## config.mk

```make
export PLATFORM = ihp-sg13g2
export DESIGN_NAME = output_byte_transmitter
export DESIGN_NICKNAME = d
export VERILOG_FILES = /design/src/rtl/output_byte_transmitter.sv
export SDC_FILE = /design/constraint.sdc
export NUM_CORES = 1
export LEC_CHECK = 0
export BUFFER_PORTS_ARGS = -buffer_cell sg13g2_buf_2
export CORE_ASPECT_RATIO = 1.4
export CORE_MARGIN = 18
export CORE_UTILIZATION = 60
export CTS_CLUSTER_SIZE = 8
export DETAILED_ROUTE_END_ITERATION = 10
export GPL_ROUTABILITY_DRIVEN = 0
export PLACE_DENSITY = 0.89
export SYNTH_ARGS = -nofsm -noshare
export SYNTH_HDL_FRONTEND = slang
export SYNTH_SLANG_ARGS = --single-unit
```

## constraint.sdc

```tcl
create_clock -name clk -period 1.85 [get_ports clk]
set_clock_uncertainty 0.15 [all_clocks]
set_input_delay 0.37 -clock clk [delete_from_list [all_inputs] [get_ports clk]]
set_output_delay 0.37 -clock clk [all_outputs]
set_load 0.1 [all_outputs]
```

## src/rtl/output_byte_transmitter.sv

```systemverilog
// OUTPUTB byte sink: buffers bytes from decode in a FIFO and
// serializes them onto the UART TX line as 8N1 frames.
module output_byte_transmitter #(
  parameter logic [5:0] OUTPUTB      = 6'b111110,
  parameter int         DEPTH_LOG2   = 4,
  parameter int         CLKS_PER_BIT = 868
) (
  input  logic        clk,
  input  logic        reset,
  input  logic [31:0] inst,
  input  logic        inst_valid,
  input  logic [7:0]  data,
  output logic        freeze,
  output logic        tx,
  output logic        tx_busy
);

  localparam int DEPTH = 1 << DEPTH_LOG2;
  localparam logic [DEPTH_LOG2:0] FULL_CNT = (DEPTH_LOG2+1)'(DEPTH);
  localparam logic [15:0] BAUD_LAST = 16'(CLKS_PER_BIT - 1);

  typedef enum logic [1:0] {
    IDLE,
    START,
    DATA,
    STOP
  } state_e;

  logic [7:0]            mem_q [DEPTH];
  logic [DEPTH_LOG2-1:0] wr_ptr_q;
  logic [DEPTH_LOG2-1:0] rd_ptr_q;
  logic [DEPTH_LOG2:0]   count_q, count_d;

  state_e      state_q, state_d;
  logic [15:0] baud_q, baud_d;
  logic [2:0]  bit_q, bit_d;
  logic [7:0]  shift_q, shift_d;
  logic        tx_q, tx_d;

  logic accept, full, empty, push, pop, baud_end;
  logic unused_inst;

  assign unused_inst = ^inst[25:0];

  assign accept = inst_valid && (inst[31:26] == OUTPUTB);
  assign full   = (count_q == FULL_CNT);
  assign empty  = (count_q == '0);
  assign freeze = accept && full;
  assign push   = accept && !full;

  assign tx      = tx_q;
  assign tx_busy = (state_q != IDLE) || !empty;

  always_ff @(posedge clk) begin
    if (push) mem_q[wr_ptr_q] <= data;
  end

  always_comb begin
    count_d = count_q;
    unique case (1'b1)
      push && !pop: count_d = count_q + 1'b1;
      pop && !push: count_d = count_q - 1'b1;
      default:      count_d = count_q;
    endcase
  end

  always_ff @(posedge clk or posedge reset) begin
    if (reset) begin
      wr_ptr_q <= '0;
      rd_ptr_q <= '0;
      count_q  <= '0;
    end else begin
      if (push) wr_ptr_q <= wr_ptr_q + 1'b1;
      if (pop)  rd_ptr_q <= rd_ptr_q + 1'b1;
      count_q <= count_d;
    end
  end

  assign baud_end = (baud_q == BAUD_LAST);

  // STOP chains straight into the next START when data is waiting
  always_comb begin
    state_d = state_q;
    baud_d  = baud_q;
    bit_d   = bit_q;
    shift_d = shift_q;
    tx_d    = tx_q;
    pop     = 1'b0;
    unique case (state_q)
      IDLE: begin
        tx_d = 1'b1;
        if (!empty) begin
          pop     = 1'b1;
          shift_d = mem_q[rd_ptr_q];
          tx_d    = 1'b0;
          baud_d  = '0;
          state_d = START;
        end
      end
      START: begin
        if (baud_end) begin
          baud_d  = '0;
          bit_d   = '0;
          tx_d    = shift_q[0];
          state_d = DATA;
        end else begin
          baud_d = baud_q + 16'd1;
        end
      end
      DATA: begin
        if (baud_end) begin
          baud_d = '0;
          if (bit_q == 3'd7) begin
            tx_d    = 1'b1;
            state_d = STOP;
          end else begin
            bit_d   = bit_q + 3'd1;
            shift_d = shift_q >> 1;
            tx_d    = shift_q[1];
          end
        end else begin
          baud_d = baud_q + 16'd1;
        end
      end
      STOP: begin
        if (baud_end) begin
          baud_d = '0;
          if (!empty) begin
            pop     = 1'b1;
            shift_d = mem_q[rd_ptr_q];
            tx_d    = 1'b0;
            state_d = START;
          end else begin
            tx_d    = 1'b1;
            state_d = IDLE;
          end
        end else begin
          baud_d = baud_q + 16'd1;
        end
      end
      default: begin
        tx_d    = 1'b1;
        state_d = IDLE;
      end
    endcase
  end

  always_ff @(posedge clk or posedge reset) begin
    if (reset) begin
      state_q <= IDLE;
      baud_q  <= '0;
      bit_q   <= '0;
      shift_q <= '0;
      tx_q    <= 1'b1;
    end else begin
      state_q <= state_d;
      baud_q  <= baud_d;
      bit_q   <= bit_d;
      shift_q <= shift_d;
      tx_q    <= tx_d;
    end
  end

endmodule

```

### After elaboration in Yosys (flattened, before gate mapping)

Memories as Yosys holds them, arrays and structs flattened.
Index checks and enable logic that the tools add are counted.

| word-level totals | value |
|---|---|
| flip-flop bits (word level) | 43 |
| RAM bits | 128 |
| word-level logic and storage cells | 80 |
| memories | 1 |

| operators by class | value |
|---|---|
| add/sub/neg operators | 6 |
| equality and inequality tests | 13 |
| muxes and demuxes | 31 |
| reductions and logical operators | 21 |

Memories:

| name | depth | width | read ports | clocked after Yosys merged registers in | write ports | line | text |
|---|---|---|---|---|---|---|---|
| mem_q | 16 | 8 | 1 | 0 | 1 | 29 | `logic [7:0] mem_q [DEPTH];` |

Operator list:

| cell | number |
|---|---|
| $mux 16 | 2 |
| $mux 8 | 4 |
| $pmux 16 s2 | 1 |
| $pmux 8 s3 | 1 |
| $add 16x1->16 const B | 1 |
| $eq 16x10->1 const B | 1 |
| $ne 2x2->1 const B | 6 |
| $mux 1 | 10 |
| $mux 2 | 5 |
| $pmux 5 s2 | 1 |
| $mux 3 | 3 |
| $add 4x1->4 const B | 2 |
| $pmux 2 s4 | 1 |
| $reduce_and 4->1 | 2 |
| $eq 6x6->1 const B | 1 |
| $pmux 3 s2 | 1 |
| $reduce_bool 2->1 | 3 |
| $add 5x1->5 const B | 1 |
| $eq 5x5->1 const B | 1 |
| $logic_and 1x1->1 | 5 |
| $logic_not 5->1 | 1 |
| $reduce_and 5->1 | 1 |
| $sub 5x1->5 const B | 1 |
| $eq 2x2->1 const B | 2 |
| other kinds (11) | 14 |

### Logic depth before layout (Yosys ltp)

Gate-level depths: netlist (run 1).

| depth | value |
|---|---|
| depth after elaboration | 7 |
| mapped depth | 9 |
| gate-level depth less buffers | 7 |

### Worst setup path before layout (run 1)

Ideal clock, no wire load.

| timing | value |
|---|---|
| path type | register -> output |
| start | register count_q[0] |
| end | output port freeze |
| data arrival time | 1814 ps |
| data required time | 1330 ps |
| path slack | -484 ps |
| cell stages (with the launch flop) | 5 |
| buffers on the path | 1 |
| path through | dfrbpq_1 -> buf_2 -> nor4_2 -> nand2_1 -> nor4_1 |

| on the way | value |
|---|---|
| cells in the longest elaborated chain, start to end | 2 |

Ends and longest elaborated chain:

| item | line | text |
|---|---|---|
| start, declared | 32 | `logic [DEPTH_LOG2:0] count_q, count_d;` |
| start signal, assigned | 75 | `count_q <= count_d;` |
| $eq 5x5->1 | 46 | `assign full = (count_q == FULL_CNT);` |
| $logic_and 1x1->1 | 48 | `assign freeze = accept && full;` |
| end, declared | 13 | `output logic freeze,` |

No other way between the ends.

### Final worst setup path (run 1)

| timing | value |
|---|---|
| start | register count_q[3] |
| end | output port freeze |

Same word-level chain as after synthesis.

==> impl_metrics.csv, run 1 <==
group,metric,value,unit
outcome,run_status,"finished, violations left",
outcome,violations,"max-fanout violations",
floorplan,die_height,223,um
clock_tree,clk_path_buf_depth,3,
placed_design,dp_slack,-0.0123,ns
floorplan,pin_count,46,
logic_synthesis,syn_inst,657,
power_and_ir_drop,combPwrFrac,0.176,
timing,layout_setup_ws,0.0475,ns
logic_synthesis,avgSynthCellArea,22.9,sq um
logic_synthesis,yosys.area.top_type_share,0.557,
power_and_ir_drop,irDropWorstVdd,7.23,mV
logic_synthesis,yosysWarnings,1,
power_and_ir_drop,clockPowerShare,0.334,
critical_path,cp.buffers_inverters,2,
placed_design,dp.cells,814,
global_route,first_global_vias,5993,
route,vias,5979,
finish,syn2layout_area_growth,19.2,%
global_route,grt_pass1_wl,43400,um
logic_synthesis,synth_common_cells,"dfrbpq_1, mux2_1, o21ai_1",
logic_synthesis,synth_flop_cell,"dfrbpq_1",
placed_design,hpwl,18200,um
power_and_ir_drop,sequentialPowerShare,0.490,
global_route,grt_usage,0.101,
clock_tree,cts_tree,"done",
timing,setup_violations,0,
floorplan,die_w,170,um
floorplan,initial_core_util,0.609,
critical_path,critPathMostFrequentCell,"nor4_2",
critical_path,cp_max_fo,3,
floorplan,rows,49,
clock_tree,htree_levels,5,
clock_tree,ctsHoldBuffers,0,
power_and_ir_drop,power.net_switching,0.00234,W
floorplan,nWellTaps,0,
clock_tree,numClockSinks,171,
critical_path,slowest_stage,"dfrbpq_2",
route,drt-total-wl,28200,um
timing,fmax,555,MHz
timing,relSlewSlack,0.870,
global_route,grt_overflow,0,
timing,min_period_over_period,0.974,
floorplan,die_area,0.0379,sq mm
finish,final_cells,889,
route,drt_iter0_markers,481,
timing,min_period,1.80,ns
global_route,grt_start_max_net_pins,17,
timing,drv_fanout,1,
critical_path,critPathMaxStageDelay,0.19,ns
min_path,hold_path.class,"primary input to register",
critical_path,path_cells,"nor4_2, buf_2, nand2_2, nor4_2, buf_8",
clock_tree,clk_pin_slew_worst_paths,0.03,ns
power_and_ir_drop,intPower,0.00908,W
timing,hold_viol,0,
critical_path,cp.required,1.33,ns
critical_path,cp_data_arrival_time,1.28,ns
logic_synthesis,ys_types,34,
route,drt_first_pass_iters,5,
route,wire_per_inst,31.7,um
finish,drive_above_1_share,0.127,
route,route.detailed.drc,0,
placed_design,port_buffers,19,
power_and_ir_drop,switching_share,0.205,
logic_synthesis,synth_most_common_cell,"dfrbpq_1",
timing,finalSetupTns,0,ns
timing,slew_violations,0,
power_and_ir_drop,powerDensity,637,mW/mm^2
logic_synthesis,synth_top_area_cell,"dfrbpq_1",
clock_tree,cts_buffers,49,
critical_path,crit_family,"simple AND/OR/NAND/NOR gates",
route,vias_per_cell,6.73,
critical_path,endpoint_kind,"output pin",
finish,fillers,940,
logic_synthesis,synth.top_cells.by_area,"dfrbpq_1, mux2_1, mux4_1, o21ai_1, nand2_1",
route,ant_nets,0,
logic_synthesis,synth_area,0.0151,sq mm
floorplan,fp.coreArea,0.0247,sq mm
critical_path,critPathLaunchType,"register",
timing,tightest_slew,0.326,ns
timing,holdWs,0.0542,ns
global_route,antenna_found_initial,0,
timing,rsz0062_at_grt,"true",
run,cap_violations,0,
logic_synthesis,ys_seq_area_frac,0.557,
power_and_ir_drop,p_leak,566,nW
clock_tree,clock_latency,0.37,ns
finish,fin_nets,923,
logic_synthesis,synth_seq_cells,171,
finish,antennaDiodeCount,0,
clock_tree,clock-root-buffer,"buf_8",
critical_path,worstSetupPathType,"register to output pin",
state kept, by name, indices dropped and copies added (netlist names):
register,count
mem_q,128
baud_q,16
shift_q,8
count_q,5
rd_ptr_q,4
wr_ptr_q,4
bit_q,3
state_q,2
tx,1
repair_timing:
action,CTS,global route
pin swaps,1,4
gates resized for setup,5,5
setup endpoints to repair,2,12
setup buffers,2,13
worst reg2reg max path: cells and delay by family (launching register included):
| kind | cells | stage delay [ns] |
|---|---|---|
| flip-flops | 1 | 0.23 |
| AND/OR/NAND/NOR | 5 | 1.12 |
| AO/OA/AOI/OAI | 1 | 0.09 |
final cells by class:
cell class	instances	area [sq um]	share of cell area
Clock buffer	49	1500	0.0839
Inverter	13	72.6	0.00405
Clock inverter	11	59.9	0.00334
Sequential cell	171	8380	0.467
Multi-Input combinational cell	411	6070	0.339
Tie cell	128	929	0.0518
Timing Repair Buffer	106	914	0.0510
routing by layer:
metal	GRT usage	wire, um	vias up	share of wire
Metal4	0.00898	2170	0	0.077
Metal2	0.294	16600	2816	0.59
Metal1	-	-	2846	-
Metal3	0.119	9380	317	0.33
Metal5	0	0	-	0
placed cells by master, fill, tap and decap left out, types with 2 or more instances in the layout:
cell type and instances:
a21o_1 4, inv_1 23, dfrbpq_2 4, nor3_1 4, nor2_1 16, nand4_1 4, nor2b_1 6, a21oi_1 10
tiehi 128, buf_8 37, nand2b_1 16, nand2_2 2, mux2_1 148, o21ai_1 48, nand3_1 18, dfrbpq_1 167
or4_1 3, mux4_1 28, nor3_2 5, xnor2_1 13, a22oi_1 11, nor4_1 4, xor2_1 2, and3_1 3
nor4_2 4, nor2_2 3, buf_16 16, nand2_1 43, a221oi_1 6, buf_2 40, or2_1 2, buf_1 61
and2_1 6
power groups by stage:
stage	clock network, W	registers (W)	logic [W]
floorplan	0	0.00551	0.00163
global placement	0	0.00561	0.00180
detailed placement	0	0.00562	0.00186
CTS	0.00382	0.00559	0.00191
global route	0.00399	0.00562	0.00211
finish	0.00382	0.00559	0.00201
worst paths after layout:
path,startpoint,to,slack (ns),cells after the start
setup / recovery,count_q[3],freeze,0.05,5
hold / removal,data[1],mem_q[0][1],0.05,2
setup reg to reg,baud_q[8],baud_q[15],0.13,6
hold reg to reg,mem_q[15][4],mem_q[15][4],0.16,1
max in group asynchronous,reset,baud_q[12],0.90,4
min in group asynchronous,reset,count_q[0],0.24,2
stage by stage:
stage | total power, W | instance area, sq um | util
after global placement | 0.00741 | 16200 | 0.656
after CTS | 0.0113 | 17800 | 0.721
after floorplan | 0.00714 | 16000 | -
after global routing | 0.0117 | 17900 | 0.726
after detailed placement | 0.00749 | 16200 | 0.656
final | 0.0114 | 17900 | 0.726
cells by family after synthesis:
| family | share of synthesized area |
|---|---|
| mux | 0.249 |
| flops | 0.557 |
| simple gates | 0.0867 |
| compound gates | 0.0520 |
| buf+inv | 0.0405 |
| xor+xnor | 0.0145 |
| other cells | 0.000482 |
(Power assumes the default switching activity.)
==> inputs of run 2 (changes only) <==
==> constraint.sdc (replaced) <==
create_clock -name clk -period 2.3 [get_ports clk]
set_clock_uncertainty 0.15 [all_clocks]
set_input_delay 0.46 -clock clk [delete_from_list [all_inputs] [get_ports clk]]
set_output_delay 0.46 -clock clk [all_outputs]
set_load 0.1 [all_outputs]
==> run 2 against run 1 <==
The run still ends with max-fanout violations unresolved. Die area did not move. Count of clock-buffer cells in the layout is the same. Combinational power is 24% lower. Sequential power fell by 19%. Worst hold slack improved by 0.088 ns. Flip-flop and latch count stayed put. Largest cell class unchanged. Largest power group unchanged. Highest routed layer is now Metal5.
==> impl_metrics.csv, run 2 (synthesis results as in run 1) <==
group,metric,value,unit
finish,top_regs,"mem_q (128), baud_q (16), shift_q (8)",
power_and_ir_drop,combPwrFrac,0.168,
floorplan,initial_core_util,0.609,
critical_path,worstSetupPathType,"register to output pin",
critical_path,critPathMaxStageDelay,0.24,ns
clock_tree,ctsHoldBuffers,0,
outcome,violations,"max-fanout violations",
power_and_ir_drop,intPower,0.00727,W
global_route,first_global_vias,5977,
clock_tree,clock_latency,0.37,ns
global_route,grt_pass1_wl,42400,um
finish,layout_commonest_cell,"dfrbpq_1",
finish,drive_above_1_share,0.0982,
timing,drv_fanout,1,
outcome,run_status,"finished, violations left",
clock_tree,cts_buffers,49,
power_and_ir_drop,p_leak,584,nW
critical_path,path_cells,"nor4_2, nand2b_1, nor2_2, inv_2, buf_2",
route,route.detailed.drc,0,
route,vias,5875,
floorplan,nWellTaps,0,
route,ant_nets,0,
global_route,grt_overflow,0,
timing,slew_violations,0,
route,vias_per_cell,6.78,
power_and_ir_drop,irDropWorstVdd,10.5,mV
critical_path,critPathLaunchType,"register",
floorplan,die_w,170,um
critical_path,slowest_stage,"dfrbpq_1",
global_route,antenna_found_initial,0,
timing,fmax,484,MHz
power_and_ir_drop,powerDensity,515,mW/mm^2
timing,min_period,2.07,ns
clock_tree,clk_pin_slew_worst_paths,0.03,ns
min_path,hold_path.class,"primary input to register",
run,cap_violations,0,
min_path,hold_depth,2,
route,drt-total-wl,26600,um
clock_tree,numClockSinks,171,
critical_path,cp_data_arrival_time,1.46,ns
route,wire_per_inst,30.7,um
power_and_ir_drop,switching_share,0.202,
finish,largest_register_ffs,128,
floorplan,die_area,0.0379,sq mm
critical_path,rr_worst_depth,6,
finish,antennaDiodeCount,0,
critical_path,cp_max_fo,7,
timing,tightest_slew,0.565,ns
critical_path,r2r_start,"baud_q[13]",
power_and_ir_drop,p_total,0.00911,W
finish,regArea,0.00838,sq mm
critical_path,cp.required,1.69,ns
power_and_ir_drop,sequentialPowerShare,0.496,
clock_tree,cts_tree,"done",
finish,fillers,927,
timing,finalSetupTns,0,ns
timing,relSlewSlack,0.775,
finish,mostFrequentLayoutCells,"dfrbpq_1, mux2_1, tiehi",
placed_design,hpwl,18300,um
timing,rsz0062_at_grt,"false",
power_and_ir_drop,clockPowerShare,0.336,
clock_tree,clock-root-buffer,"buf_8",
timing,setup_violations,0,
route,drt_iter0_markers,447,
finish,multi_input_area,0.00607,sq mm
critical_path,startpoint,"count_q[0]",
floorplan,fp.coreArea,0.0247,sq mm
finish,syn2layout_area_growth,17.5,%
placed_design,port_buffers,19,
critical_path,endpoint_kind,"output pin",
min_path,worstHoldStart,"data[6]",
timing,min_period_over_period,0.899,
floorplan,die_height,223,um
timing,hold_viol,0,
finish,regMostFlops,"mem_q",
global_route,grt_usage,0.0971,
clock_tree,clk_path_buf_depth,3,
floorplan,rows,49,
clock_tree,htree_levels,5,
global_route,grt_start_max_net_pins,17,
route,drt_first_pass_iters,5,
power_and_ir_drop,power.net_switching,0.00184,W
finish,fin_nets,900,
floorplan,pin_count,46,
-- run 2: path summary, 6_finish.rpt --
path	end	slack, ns
setup reg to reg	shift_q[1]	0.38
setup / recovery	tx_busy	0.23
hold / removal	mem_q[0][6]	0.14
hold reg to reg	count_q[4]	0.16
max in group asynchronous	shift_q[2]	1.19
min in group asynchronous	tx	0.26
-- run 2: what timing repair did --
action,4_1_cts,5_1_grt
resized for setup,0,1
setup buffers,0,2
endpoints found under the setup margin,0,1
endpoints found under the hold margin,0,0
-- run 2: metrics by stage --
stage / area, sq um / setup slack [ns] / cells / hold slack, ns / util
floorplan: 16000 / 0.406 / 784 / 0.127 / -
global placement: 16100 / 0.293 / 804 / 0.142 / 0.652
detailed placement: 16100 / 0.242 / 804 / 0.145 / 0.652
CTS: 17700 / 0.0363 / 864 / 0.124 / 0.715
global route: 17700 / 0.119 / 866 / 0.114 / 0.715
finish: 17700 / 0.233 / 866 / 0.142 / 0.715
-- run 2: layout make-up --
cell class | count | share of cell area
inverter | 13 | 0.00410
sequential | 171 | 0.474
clock inverter | 11 | 0.00339
tie | 128 | 0.0525
multi-input combinational | 411 | 0.343
timing repair buffer | 83 | 0.0380
clock buffer | 49 | 0.0851
-- run 2: worst max-delay path: cells and delay by family (launching register included) --
kind | cells | cell delay (ns)
and+or+nand+nor | 3 | 0.54
buffers and inverters | 2 | 0.31
DFF | 1 | 0.24
-- run 2: metal layers --
layer / track usage / routed length (um)
Metal5: 0 / 28
Metal4: 0.00723 / 1950
Metal3: 0.122 / 9300
Metal2: 0.277 / 15300
-- run 2: power groups by stage --
stage                     registers, W  clock network, W  logic (W)
after detailed placement       0.00455                 0    0.00149
after CTS                      0.00452           0.00307    0.00151
final                          0.00452           0.00306    0.00153
after global placement         0.00454                 0    0.00144
after global routing           0.00454           0.00321    0.00162
after floorplan                0.00443                 0    0.00131
==> inputs of run 3 (changes only) <==
==> constraint.sdc (replaced) <==
create_clock -name clk -period 2.6 [get_ports clk]
set_clock_uncertainty 0.15 [all_clocks]
set_input_delay 0.52 -clock clk [delete_from_list [all_inputs] [get_ports clk]]
set_output_delay 0.52 -clock clk [all_outputs]
set_load 0.1 [all_outputs]
==> run 3 against run 2 <==
The flow still finishes with violations (max-fanout violations). Flip-flop and latch count did not move. Register-to-register slack improved by 0.29 ns. Total power fell by 12%. Die area did not move. Via count fell by 2.6%. Count of clock-buffer cells in the layout did not move. Critical endpoint unchanged. Largest cell class unchanged.
==> impl_metrics.csv, run 3 (synthesis results as in run 1) <==
group,metric,value,unit
route,route.detailed.drc,0,
route,ant_nets,0,
finish,regMostFlops,"mem_q",
clock_tree,clk_path_buf_depth,3,
clock_tree,cts_buffers,49,
global_route,first_global_vias,5907,
floorplan,initial_core_util,0.609,
finish,top_regs,"mem_q (128), baud_q (16), shift_q (8)",
route,drt-total-wl,25300,um
global_route,grt_pass1_wl,41000,um
placed_design,hpwl,18200,um
timing,drv_fanout,1,
route,drt_iter0_markers,360,
floorplan,fp.coreArea,0.0247,sq mm
clock_tree,clock_latency,0.37,ns
placed_design,place_area,0.0160,sq mm
timing,relSlewSlack,0.791,
route,vias,5723,
min_path,worstHoldStart,"count_q[3]",
timing,hold_viol,0,
clock_tree,clk_pin_slew_worst_paths,0.03,ns
floorplan,die_area,0.0379,sq mm
finish,regArea,0.00838,sq mm
floorplan,pin_count,46,
critical_path,critPathLaunchType,"register",
route,drt_first_pass_iters,5,
critical_path,r2r_start,"baud_q[13]",
clock_tree,cts_setup_buffers,0,
critical_path,cp_max_fo,7,
min_path,hold_depth,1,
critical_path,rr_worst_depth,6,
floorplan,nWellTaps,0,
power_and_ir_drop,p_total,0.00800,W
clock_tree,htree_levels,5,
timing,finalSetupTns,0,ns
floorplan,die_height,223,um
clock_tree,cts_resized,0,
clock_tree,cts_tree,"done",
timing,setup_violations,0,
global_route,antenna_found_initial,0,
timing,min_period,2.31,ns
finish,mostFrequentLayoutCells,"dfrbpq_1, mux2_1, tiehi",
clock_tree,ctsHoldBuffers,0,
global_route,grt_start_max_net_pins,17,
floorplan,die_w,170,um
critical_path,timing.rr.end,"shift_q[6]",
timing,min_period_over_period,0.887,
floorplan,rows,49,
power_and_ir_drop,irDropWorstVdd,4.08,mV
finish,drive_above_1_share,0.0944,
outcome,run_status,"finished, violations left",
finish,antennaDiodeCount,0,
global_route,grt_usage,0.0937,
finish,design_area,0.0176,sq mm
critical_path,cp_data_arrival_time,1.64,ns
critical_path,worstSetupPathType,"register to output pin",
timing,rsz0062_at_grt,"false",
critical_path,cp.required,1.93,ns
timing,fmax,433,MHz
outcome,violations,"max-fanout violations",
min_path,hold_path_end,"count_q[3]",
finish,fin_nets,892,
finish,multi_input_area,0.00606,sq mm
finish,layout_commonest_cell,"dfrbpq_1",
route,wire_per_inst,29.5,um
clock_tree,clock-root-buffer,"buf_8",
clock_tree,numClockSinks,171,
min_path,hold_path.class,"register to register",
run,cap_violations,0,
finish,syn2layout_area_growth,16.8,%
global_route,grt_overflow,0,
timing,tightest_slew,0.525,ns
power_and_ir_drop,powerDensity,455,mW/mm^2
power_and_ir_drop,p_leak,585,nW
critical_path,endpoint_kind,"output pin",
placed_design,port_buffers,19,
timing,slew_violations,0,
route,vias_per_cell,6.67,
finish,largest_register_ffs,128,
critical_path,r2r_setup_slack,0.67,ns
finish,fillers,955,
-- run 3: changes by cell type in the layout (fill, tap and decap cells not counted) --
cell	previous run	this run
buf_8	35	33
inv_1	23	24
nor4_1	4	5
inv_2	1	0
buf_1	61	55
nor4_2	4	3
-- run 3: how the worst max path moves through the flow --
stage | startpoint | to | slack, ns | depth (start not counted)
after floorplan | inst_valid | freeze | 0.03 | 2
after global placement | inst[26] | mem_q[13][5] | 0.46 | 8
after detailed placement | inst_valid | mem_q[13][6] | 0.38 | 8
after CTS | count_q[0] | tx_busy | 0.30 | 5
after global routing | count_q[0] | tx_busy | 0.18 | 5
final | count_q[0] | tx_busy | 0.29 | 5
-- run 3: critical path: stages (launching register included) --
cell	delay [ns]
dfrbpq_1	0.24
nor4_2	0.23
nand2b_1	0.17
nor2_2	0.20
inv_1	0.19
buf_2	0.24
-- run 3: area by class of cell --
class                   count  share of cell area
clock buffers              49              0.0856
clock inverters            11             0.00341
inverters                  13             0.00403
multi-input cells         411               0.345
flip-flops and latches    171               0.477
tie cells                 128              0.0528
repair buffers             75              0.0330
-- run 3: per-layer routing --
layer   wire length [um]  vias to the layer above  GRT usage  share of wire
Metal4              1300                        4    0.00292          0.051
Metal3              9080                      220      0.120           0.36
Metal5                36                        -          0         0.0014
Metal1                 -                     2785          -              -
Metal2             14900                     2714      0.267           0.59
-- run 3: metrics by stage --
stage               hold slack, ns  cells  setup WS [ns]  utilization
finish                       0.153    858          0.293        0.711
global route                 0.174    858          0.180        0.711
CTS                          0.157    858          0.300        0.711
detailed placement           0.149    798          0.377        0.648
global placement             0.140    798          0.464        0.648
floorplan                    0.127    784         0.0258            -
-- run 3: where the power goes --
group / total (W) / internal (W) / switching, W
clock: 0.00270 / 0.00184 / 0.000859
sequential: 0.00398 / 0.00383 / 0.000149
combinational: 0.00132 / 0.000740 / 0.000584
